===== config.mk =====
export PLATFORM = ihp-sg13g2
export DESIGN_NAME = stencil_run_sequencer
export DESIGN_NICKNAME = d
export VERILOG_FILES = /design/src/rtl/stencil_pkg.sv /design/src/rtl/stencil_sat_counter.sv /design/src/rtl/stencil_run_sequencer.sv
export SDC_FILE = /design/constraint.sdc
export NUM_CORES = 1
export LEC_CHECK = 0
export ABC_AREA = 1
export ABC_CLOCK_PERIOD_IN_PS = 1150
export BUFFER_PORTS_ARGS = -buffer_cell sg13g2_buf_2
export CAP_MARGIN = 20
export CORE_MARGIN = 24
export CORE_UTILIZATION = 25
export CTS_CLUSTER_DIAMETER = 60
export DETAILED_ROUTE_END_ITERATION = 10
export PLACE_DENSITY = 0.52
export SYNTH_ARGS = -nofsm -noshare
export SYNTH_HDL_FRONTEND = slang
export SYNTH_SLANG_ARGS = --single-unit

===== constraint.sdc =====
create_clock -name clock -period 1.15 [get_ports clock]
set_input_delay 0.0575 -clock clock [delete_from_list [all_inputs] [get_ports clock]]
set_output_delay 0.0575 -clock clock [all_outputs]
set_load 0.02 [all_outputs]

===== src/rtl/stencil_pkg.sv =====
// Shared geometry defaults, derived-size helpers and the sequencer state type
// for the 2D box stencil tile-run sequencer.
package stencil_pkg;

    localparam int BW_DEFAULT            = 32;
    localparam int ROW_DEFAULT           = 8;
    localparam int COL_DEFAULT           = 8;
    localparam int UNROLL_DEFAULT        = 2;
    localparam int RADIUS_DEFAULT        = 1;
    localparam int POINTS_DEFAULT        = 9;
    localparam int DRAIN_TIMEOUT_DEFAULT = 64;

    // Elements per input beat: the unrolled outputs plus the halo on both sides.
    function automatic int st_of(input int unroll, input int radius);
        return unroll + 2 * radius;
    endfunction

    function automatic int in_words_of(input int row, input int col,
                                       input int unroll, input int radius);
        return row * col / st_of(unroll, radius);
    endfunction

    function automatic int out_words_of(input int row, input int col,
                                        input int unroll, input int radius);
        return (row - 2 * radius) * col / st_of(unroll, radius);
    endfunction

    typedef enum logic [1:0] {
        IDLE,
        ISSUE,
        DRAIN
    } seq_state_t;

endpackage


===== src/rtl/stencil_sat_counter.sv =====
// Up-counter that sticks at MAX instead of wrapping; clear has priority over increment.
module stencil_sat_counter #(
    parameter int  MAX = 15,
    localparam int W   = $clog2(MAX + 1)
) (
    input  logic         clock,
    input  logic         reset,
    input  logic         clr,
    input  logic         inc,
    output logic [W-1:0] count,
    output logic         at_max
);

    assign at_max = (count == W'(MAX));

    // NOTE: state registers use non-blocking assignments so every flop sees pre-edge values.
    always_ff @(posedge clock) begin
        if (!reset) begin
            count <= '0;
        end else if (clr) begin
            count <= '0;
        end else if (inc && !at_max) begin
            count <= count + 1'b1;
        end
    end

endmodule


===== src/rtl/stencil_run_sequencer.sv =====
// Runs one tile through the stencil core: issues input-buffer reads, forwards beats
// to the core, captures core outputs into the output buffer, and reports done/timeout.
module stencil_run_sequencer
    import stencil_pkg::*;
#(
    parameter int  BW            = BW_DEFAULT,
    parameter int  ROW           = ROW_DEFAULT,
    parameter int  COL           = COL_DEFAULT,
    parameter int  UNROLL        = UNROLL_DEFAULT,
    parameter int  RADIUS        = RADIUS_DEFAULT,
    parameter int  POINTS        = POINTS_DEFAULT,
    parameter int  DRAIN_TIMEOUT = DRAIN_TIMEOUT_DEFAULT,
    localparam int ST            = st_of(UNROLL, RADIUS),
    localparam int IN_WORDS      = in_words_of(ROW, COL, UNROLL, RADIUS),
    localparam int OUT_WORDS     = out_words_of(ROW, COL, UNROLL, RADIUS),
    localparam int RD_AW         = $clog2(IN_WORDS),
    localparam int WR_AW         = $clog2(OUT_WORDS)
) (
    input  logic                 clock,
    input  logic                 reset,
    input  logic                 start,
    input  logic [POINTS*BW-1:0] cfg_weight,
    input  logic                 src_stall,
    output logic                 busy,
    output logic                 done,
    output logic                 err_timeout,
    output logic                 err_overflow,
    output logic                 rd_en,
    output logic [RD_AW-1:0]     rd_addr,
    input  logic [ST*BW-1:0]     rd_data,
    output logic                 io_in_ready,
    output logic [ST*BW-1:0]     io_in_matrix,
    output logic [POINTS*BW-1:0] io_in_weight,
    input  logic                 io_out_valid,
    input  logic [UNROLL*BW-1:0] io_out_data,
    output logic                 wr_en,
    output logic [WR_AW-1:0]     wr_addr,
    output logic [UNROLL*BW-1:0] wr_data
);

    localparam int RC_W = $clog2(IN_WORDS + 1);
    localparam int OC_W = $clog2(OUT_WORDS + 1);
    localparam int IT_W = $clog2(DRAIN_TIMEOUT + 1);

    seq_state_t           state;
    logic [POINTS*BW-1:0] weight;
    logic [RC_W-1:0]      rd_cnt;
    logic [OC_W-1:0]      out_cnt;
    logic [IT_W-1:0]      idle_cnt;
    logic                 rd_at_max, out_at_max, idle_at_max;
    logic                 accept, idle_inc, timeout_hit, drain_fin;

    // A start landing on the done cycle is dropped even though state already reads IDLE.
    assign accept      = start && (state == IDLE) && !done;
    assign rd_en       = (state == ISSUE) && !src_stall && !rd_at_max;
    assign rd_addr     = rd_en ? rd_cnt[RD_AW-1:0] : '0;
    assign wr_en       = (state != IDLE) && io_out_valid && !out_at_max;
    assign wr_addr     = wr_en ? out_cnt[WR_AW-1:0] : '0;
    assign wr_data     = wr_en ? io_out_data : '0;
    assign io_in_matrix = io_in_ready ? rd_data : '0;
    assign io_in_weight = weight;

    assign idle_inc    = (state == DRAIN) && !io_out_valid && !idle_at_max;
    assign timeout_hit = idle_inc && (idle_cnt == IT_W'(DRAIN_TIMEOUT - 1));
    assign drain_fin   = (state == DRAIN) &&
                         (out_at_max || (wr_en && (out_cnt == OC_W'(OUT_WORDS - 1))));

    stencil_sat_counter #(.MAX(IN_WORDS)) u_rd_cnt (
        .clock (clock),
        .reset (reset),
        .clr   (accept),
        .inc   (rd_en),
        .count (rd_cnt),
        .at_max(rd_at_max)
    );

    stencil_sat_counter #(.MAX(OUT_WORDS)) u_out_cnt (
        .clock (clock),
        .reset (reset),
        .clr   (accept),
        .inc   (wr_en),
        .count (out_cnt),
        .at_max(out_at_max)
    );

    stencil_sat_counter #(.MAX(DRAIN_TIMEOUT)) u_idle_cnt (
        .clock (clock),
        .reset (reset),
        .clr   ((state != DRAIN) || io_out_valid),
        .inc   (idle_inc),
        .count (idle_cnt),
        .at_max(idle_at_max)
    );

    always_ff @(posedge clock) begin
        if (!reset) begin
            state        <= IDLE;
            busy         <= 1'b0;
            done         <= 1'b0;
            err_timeout  <= 1'b0;
            err_overflow <= 1'b0;
            io_in_ready  <= 1'b0;
            // NOTE: the wide weight register is reset explicitly so io_in_weight reads 0 after reset.
            weight       <= '0;
        end else begin
            done        <= 1'b0;
            io_in_ready <= rd_en;
            if ((state != IDLE) && io_out_valid && out_at_max) begin
                err_overflow <= 1'b1;
            end
            case (state)
                IDLE: begin
                    if (accept) begin
                        weight       <= cfg_weight;
                        err_timeout  <= 1'b0;
                        err_overflow <= 1'b0;
                        busy         <= 1'b1;
                        state        <= ISSUE;
                    end
                end
                ISSUE: begin
                    if (rd_en && (rd_cnt == RC_W'(IN_WORDS - 1))) begin
                        state <= DRAIN;
                    end
                end
                DRAIN: begin
                    if (drain_fin) begin
                        state <= IDLE;
                        busy  <= 1'b0;
                        done  <= 1'b1;
                    end else if (timeout_hit) begin
                        state       <= IDLE;
                        busy        <= 1'b0;
                        done        <= 1'b1;
                        err_timeout <= 1'b1;
                    end
                end
                default: state <= IDLE;
            endcase
        end
    end

endmodule


; Yosys cells after proc, flatten, opt, wreduce, memory -nomap -nowiden
; Index checks and enable logic that the tools add are counted.
[totals]
wordCells = 84
input_bits = 485
ff_bits = 311
output_inout_bits = 495
[op_classes]
muxes = 22
bitwise_logic = 1
n_reduce_logical = 34
n_eq_ne = 14
addsub = 3
[ops]
columns = cell, count
row1 = two-way mux 128 bit, 1
row2 = two-way mux 64 bit, 1
row3 = logical AND 1 bit, 16
row4 = two-way mux 1 bit, 11
row5 = == test 4 bit (second input constant), 2
row6 = two-way mux 2 bit, 4
row7 = two-way mux 4 bit, 2
row8 = inequality test 2 bit (second input constant), 4
row9 = adder 7 x 1 -> 7 bit (second input constant), 1
row10 = == test 7 x 6 -> 1 bit (second input constant), 1
row11 = == test 7 bit (second input constant), 1
row12 = logical NOT 1 bit, 6
row13 = case mux 2 bit (3 select lines), 1
row14 = AND reduction 3 bit, 2
row15 = adder 5 x 1 -> 5 bit (second input constant), 1
row16 = == test 5 x 4 -> 1 bit (second input constant), 1
row17 = == test 5 bit (second input constant), 1
row18 = adder 4 x 1 -> 4 bit (second input constant), 1
row19 = case mux 1 bit (2 select lines), 2
row20 = AND reduction 2 bit, 2
row21 = AND reduction 4 bit, 1
row22 = nonzero test 2 bit, 2
row23 = OR reduction 2 bit, 2
row24 = inequality test 3 bit (second input constant), 1
row25 = other kinds (6), 7

; Logic depth before layout (Yosys ltp)
[logic_depth]
word_depth = 8
ltp_mapped = 10
ltp_nobuf = 10

; Modules after synthesis
; A second synthesis with hierarchy kept.
[hier_totals]
cells_unflattened = 1768
hier_area_um2 = 27168.8
[modules_own_cells]
columns = mod, instances, cells_per_inst, area_per_inst_um2, seq_area_each_um2
row1 = stencil_run_sequencer, 1, 1666, 25652.0, 14451.7
row2 = stencil_sat_counter (u_idle_cnt), 1, 41, 631.4, 342.9
row3 = stencil_sat_counter (u_rd_cnt), 1, 36, 502.6, 244.9
row4 = stencil_sat_counter (u_out_cnt), 1, 25, 382.8, 196.0

; Least setup slack after synthesis
; Ideal clock, no wire load.
[synth_timing]
path_type = reg-to-reg
startpoint = reg state[0]
endpoint = reg u_rd_cnt.count[1]
setup_time_ps = 138
path_stages_with_launch = 7
n_path_buf = 0
slack_ps = 192
arrival_ps = 820
synth_period_minus_slack_ps = 958
required_time_ps = 1012
path_cell_list = dfrbpq_1 > nand2b_1 > nor2_2 > inv_2 > nor2_1 > inv_1 > a221oi_1
[synth_via]
elab_chain_cells = 4
word_cells_on_any_way = 8
classes_between = eq/ne: 1 / reduce/logical: 7
[synth_rtl]
columns = item, line_no
row1 = "start, declared", stencil_run_sequencer.sv:45  ; seq_state_t state;
row2 = "start signal, assigned", stencil_run_sequencer.sv:97  ; state <= IDLE;
row3 = "start signal, assigned", stencil_run_sequencer.sv:118  ; state <= ISSUE;
row4 = "start signal, assigned", stencil_run_sequencer.sv:123  ; state <= DRAIN;
row5 = == test 2 x 1 -> 1 bit / logical NOT 2 bit (equally long branches), "stencil_run_sequencer.sv:55, stencil_run_sequencer.sv:54"
row6 = logical AND 1 bit (on tied branches) (2 in a row), "stencil_run_sequencer.sv:55, stencil_run_sequencer.sv:54"
row7 = logical AND 1 bit / OR reduction 2 bit (equally long branches), n/a
row8 = "end signal, assigned", stencil_sat_counter.sv:23  ; count <= count + 1'b1;
row9 = "end, declared", stencil_sat_counter.sv:10  ; output logic [W-1:0] count,
; Parallel ways exist; a longest one is shown, timed or not.
; A chain may end at the register's enable or synchronous reset.

; Worst setup path in the final report
[layout_timing]
startpoint = reg u_out_cnt.count[1]
endpoint = out wr_data[41]
[layout_via]
elab_chain_cells = 4
[layout_rtl]
columns = item, line_no
row1 = "start, declared", stencil_sat_counter.sv:10
row2 = "start signal, assigned", stencil_sat_counter.sv:23
row3 = == test 4 bit, stencil_sat_counter.sv:14  ; assign at_max = (count == W'(MAX));
row4 = logical NOT 1 bit, stencil_run_sequencer.sv:57  ; assign wr_en = (state != IDLE) && io_out_valid && !out_at_max;
row5 = logical AND 1 bit, stencil_run_sequencer.sv:57
row6 = two-way mux 64 bit, stencil_run_sequencer.sv:59  ; assign wr_data = wr_en ? io_out_data : '0;
row7 = "end, declared", stencil_run_sequencer.sv:38  ; output logic [UNROLL*BW-1:0] wr_data
; No other way between the ends.

==> flow_metrics.tcl <==
set metrics [dict create \
    status "finished, violations left" \
    failed_checks "setup timing" \
    crit_buf_inv 5 \
    clk_latency_ns 0.29 \
    die_y_um 374 \
    skew_ns 0.00582 \
    slowest_delay_ns 0.19 \
    nets 4011 \
    ys_ff_latch 311 \
    ys_seq_area_frac 0.575 \
    fin_ws_ns -0.0441 \
    cts_buffers 60 \
    p_switching_uw 6740 \
    placementRows 85 \
    period_share 1.04 \
    crit_path_start_kind "flip-flop" \
    ys_top_cells_by_area "dfrbpq_1, a21oi_1, o21ai_1" \
    max_cap_viol_count 0 \
    n_antenna_cell 0 \
    yosys.area.top_type "dfrbpq_1" \
    p_seq_frac 0.470 \
    wirelength_um 110000 \
    grt_max_degree 9 \
    metal3_usage 0.160 \
    rrSetupSlack_ns 0 \
    cp_slowest_cell "dfrbpq_2" \
    finalSetupTns_ns -0.437 \
    drv_fanout 0 \
    grt_overflow 0 \
    num_vias 17200 \
    swShare 0.200 \
    cts_tree "built" \
    worstPathArrival_ns 1.14 \
    core_um2 105000 \
    antenna_found_initial 0 \
    grt_pass1_vias 17600 \
    cts_buffer_depth 3 \
    use_metal2 0.229 \
    htree_levels 3 \
    syn_area_per_cell_um2 15.2 \
    clock-root-buffer "buf_16" \
    via_per_inst 4.83 \
    clkTransAtPathRegs_ns 0.03 \
    tightest_slew_ns 0.223 \
    critical-path-top-delay-family "buffers and inverters" \
    p_leak_uw 3.92 \
    irDropWorstVdd_v 0.0221 \
    endpoint_kind "output pin" \
    finalPower_uw 33800 \
    synth_cell_types 28 \
    nFillCells 6166 \
    die_w_um 374 \
    mappedNetlistArea_um2 26500 \
    hold_viol 0 \
    grt_setup_unrepaired "yes" \
    track_usage 0.0961 \
    finalMaxSlewViolations 0 \
    portBuffers 979 \
    drive_gt1_frac 0.365 \
    clkSinkCount 311 \
    hpwl_um 90400 \
    layout_commonest_cell "buf_2" \
    ant_nets 0 \
    critPathMaxFanout 8 \
    busiest_layer "Metal2" \
    start_util 0.254 \
    drt_iter0_markers 796 \
    pwr-share-clk 0.391 \
    grt_first_pass_wirelength_um 147000 \
    setup_viol 31 \
    die_area_um2 140000 \
    crit_chain "inv_4 > nand4_1 > nand2_2 > buf_8 > buf_1 > buf_8 > nor2b_1 > buf_2" \
    post-route-drc-count 0 \
    maxSlewHeadroom 0.911 \
    hp-class "in2reg" \
    intPower_uw 27100 \
    layout_common_cells "buf_2, inv_1, tiehi, dfrbpq_1, a21oi_1" \
    synth_cells 1748 \
    power_density_nw_per_um2 691 \
    fin_crit_ns 1.19 \
    io_pins 980 \
    tap_cells 0 \
    cp_data_required_time_ns 1.09 \
    wl_per_cell_um 30.8 \
    area_growth_pct 84.6 \
    comb_power_share 0.139 \
    drt_pass1_iterations 4 \
    yosys_warnings 1 \
    critPathKind "reg2out" \
    gp_congestion 0.662 \
    fmax_mhz 837 \
    cp_common_cell "buf_8" \
    synth_top_area_frac 0.575 \
    metal4_usage 0.00239 \
]
[path summary, 6_finish.rpt]
path,cells past startpoint,endpoint,start
max,8,wr_data[41],u_out_cnt.count[1]
min,4,io_in_weight[167],reset
max reg2reg,10,u_out_cnt.count[3],state[1]
min reg2reg,2,io_in_weight[253],io_in_weight[253]
[Yosys cell counts]
cell type / count
nor4_1: 2
tiehi: 1
a21oi_2: 1
a21oi_1: 301
nor2b_2: 3
nand2_2: 4
buf_4: 22
dfrbpq_1: 311
o21ai_1: 292
nand2b_2: 1
inv_2: 3
nand2_1: 147
buf_8: 4
inv_4: 1
nand4_1: 3
nor2_1: 21
nor3_2: 1
xnor2_1: 1
a221oi_1: 1
nor2b_1: 67
nand3_1: 3
nand2b_1: 2
nor3_1: 10
inv_1: 444
and2_1: 3
buf_1: 43
nor2_2: 6
buf_2: 50
[worst min-delay path: stages]
cell and delay [ns]:
buf_2 0.09, buf_16 0.09, o21ai_1 0.04, a21oi_1 0.03
[sequential cells by signal, summed over array words and instances, names as in the netlist]
name / cells
io_in_weight: 288
u_idle_cnt.count: 7
u_rd_cnt.count: 5
u_out_cnt.count: 4
state: 2
busy: 1
done: 1
err_overflow: 1
err_timeout: 1
io_in_ready: 1
[layout make-up]
class	count	area, um^2	share of cell area
multi-input combinational	869	7880	0.161
inverter	448	2470	0.0506
clock inverter	23	178	0.00363
timing repair buffer	1525	17700	0.361
tie	311	2260	0.0461
clock buffer	75	3250	0.0664
sequential	311	15200	0.312
[timing repair]
action | in CTS | in global routing
pin swaps | 6 | 14
setup buffers | 15 | 21
gates resized for setup | 74 | 185
setup endpoints to repair | 197 | 227
endpoints found under the hold margin | 286 | 1
hold buffers | 286 | 1
[layer usage]
layer   part of all wire  routed length, um  vias to the layer above
Metal5           0.00036                 39                        -
Metal4             0.023               2560                        4
Metal3              0.45              49800                      351
Metal2              0.52              57300                     7889
Metal1                 -                  -                     8962
[cell families (layout without fill, tap and decap cells)]
kind of cell | after synthesis | in the layout | share of synthesized area
AOI/OAI and AO/OA | 595 | 595 | 0.204
xor gates and xnor gates | 1 | 1 | 0.000547
buffers and inverters | 567 | 2071 | 0.137
DFF | 311 | 311 | 0.575
other | 1 | 311 | 0.000274
and+or+nand+nor | 273 | 273 | 0.0838
[per-stage QoR]
step | std cells | setup WS, ns | cell area, um^2 | util | hold slack (ns)
detailed placement | 3145 | -0.163 | 38700 | 0.370 | 0.263
floorplan | 2058 | 0.192 | 28800 | - | 0.195
finish | 3562 | -0.0441 | 48900 | 0.468 | 0.0587
global placement | 3143 | 0.0795 | 38700 | 0.370 | 0.261
global route | 3562 | -0.123 | 48900 | 0.468 | 0.0296
CTS | 3543 | -0.0675 | 47300 | 0.453 | 0.00264
[power groups by stage]
stage | Combinational (uW) | Clock [uW] | Sequential, uW
floorplan | 1220 | 0 | 16400
global placement | 3680 | 0 | 16000
detailed placement | 3680 | 0 | 16000
CTS | 4400 | 13400 | 15900
global route | 5060 | 13800 | 15900
finish | 4710 | 13200 | 15900
No activity file was read; power rests on OpenSTA's default activity.
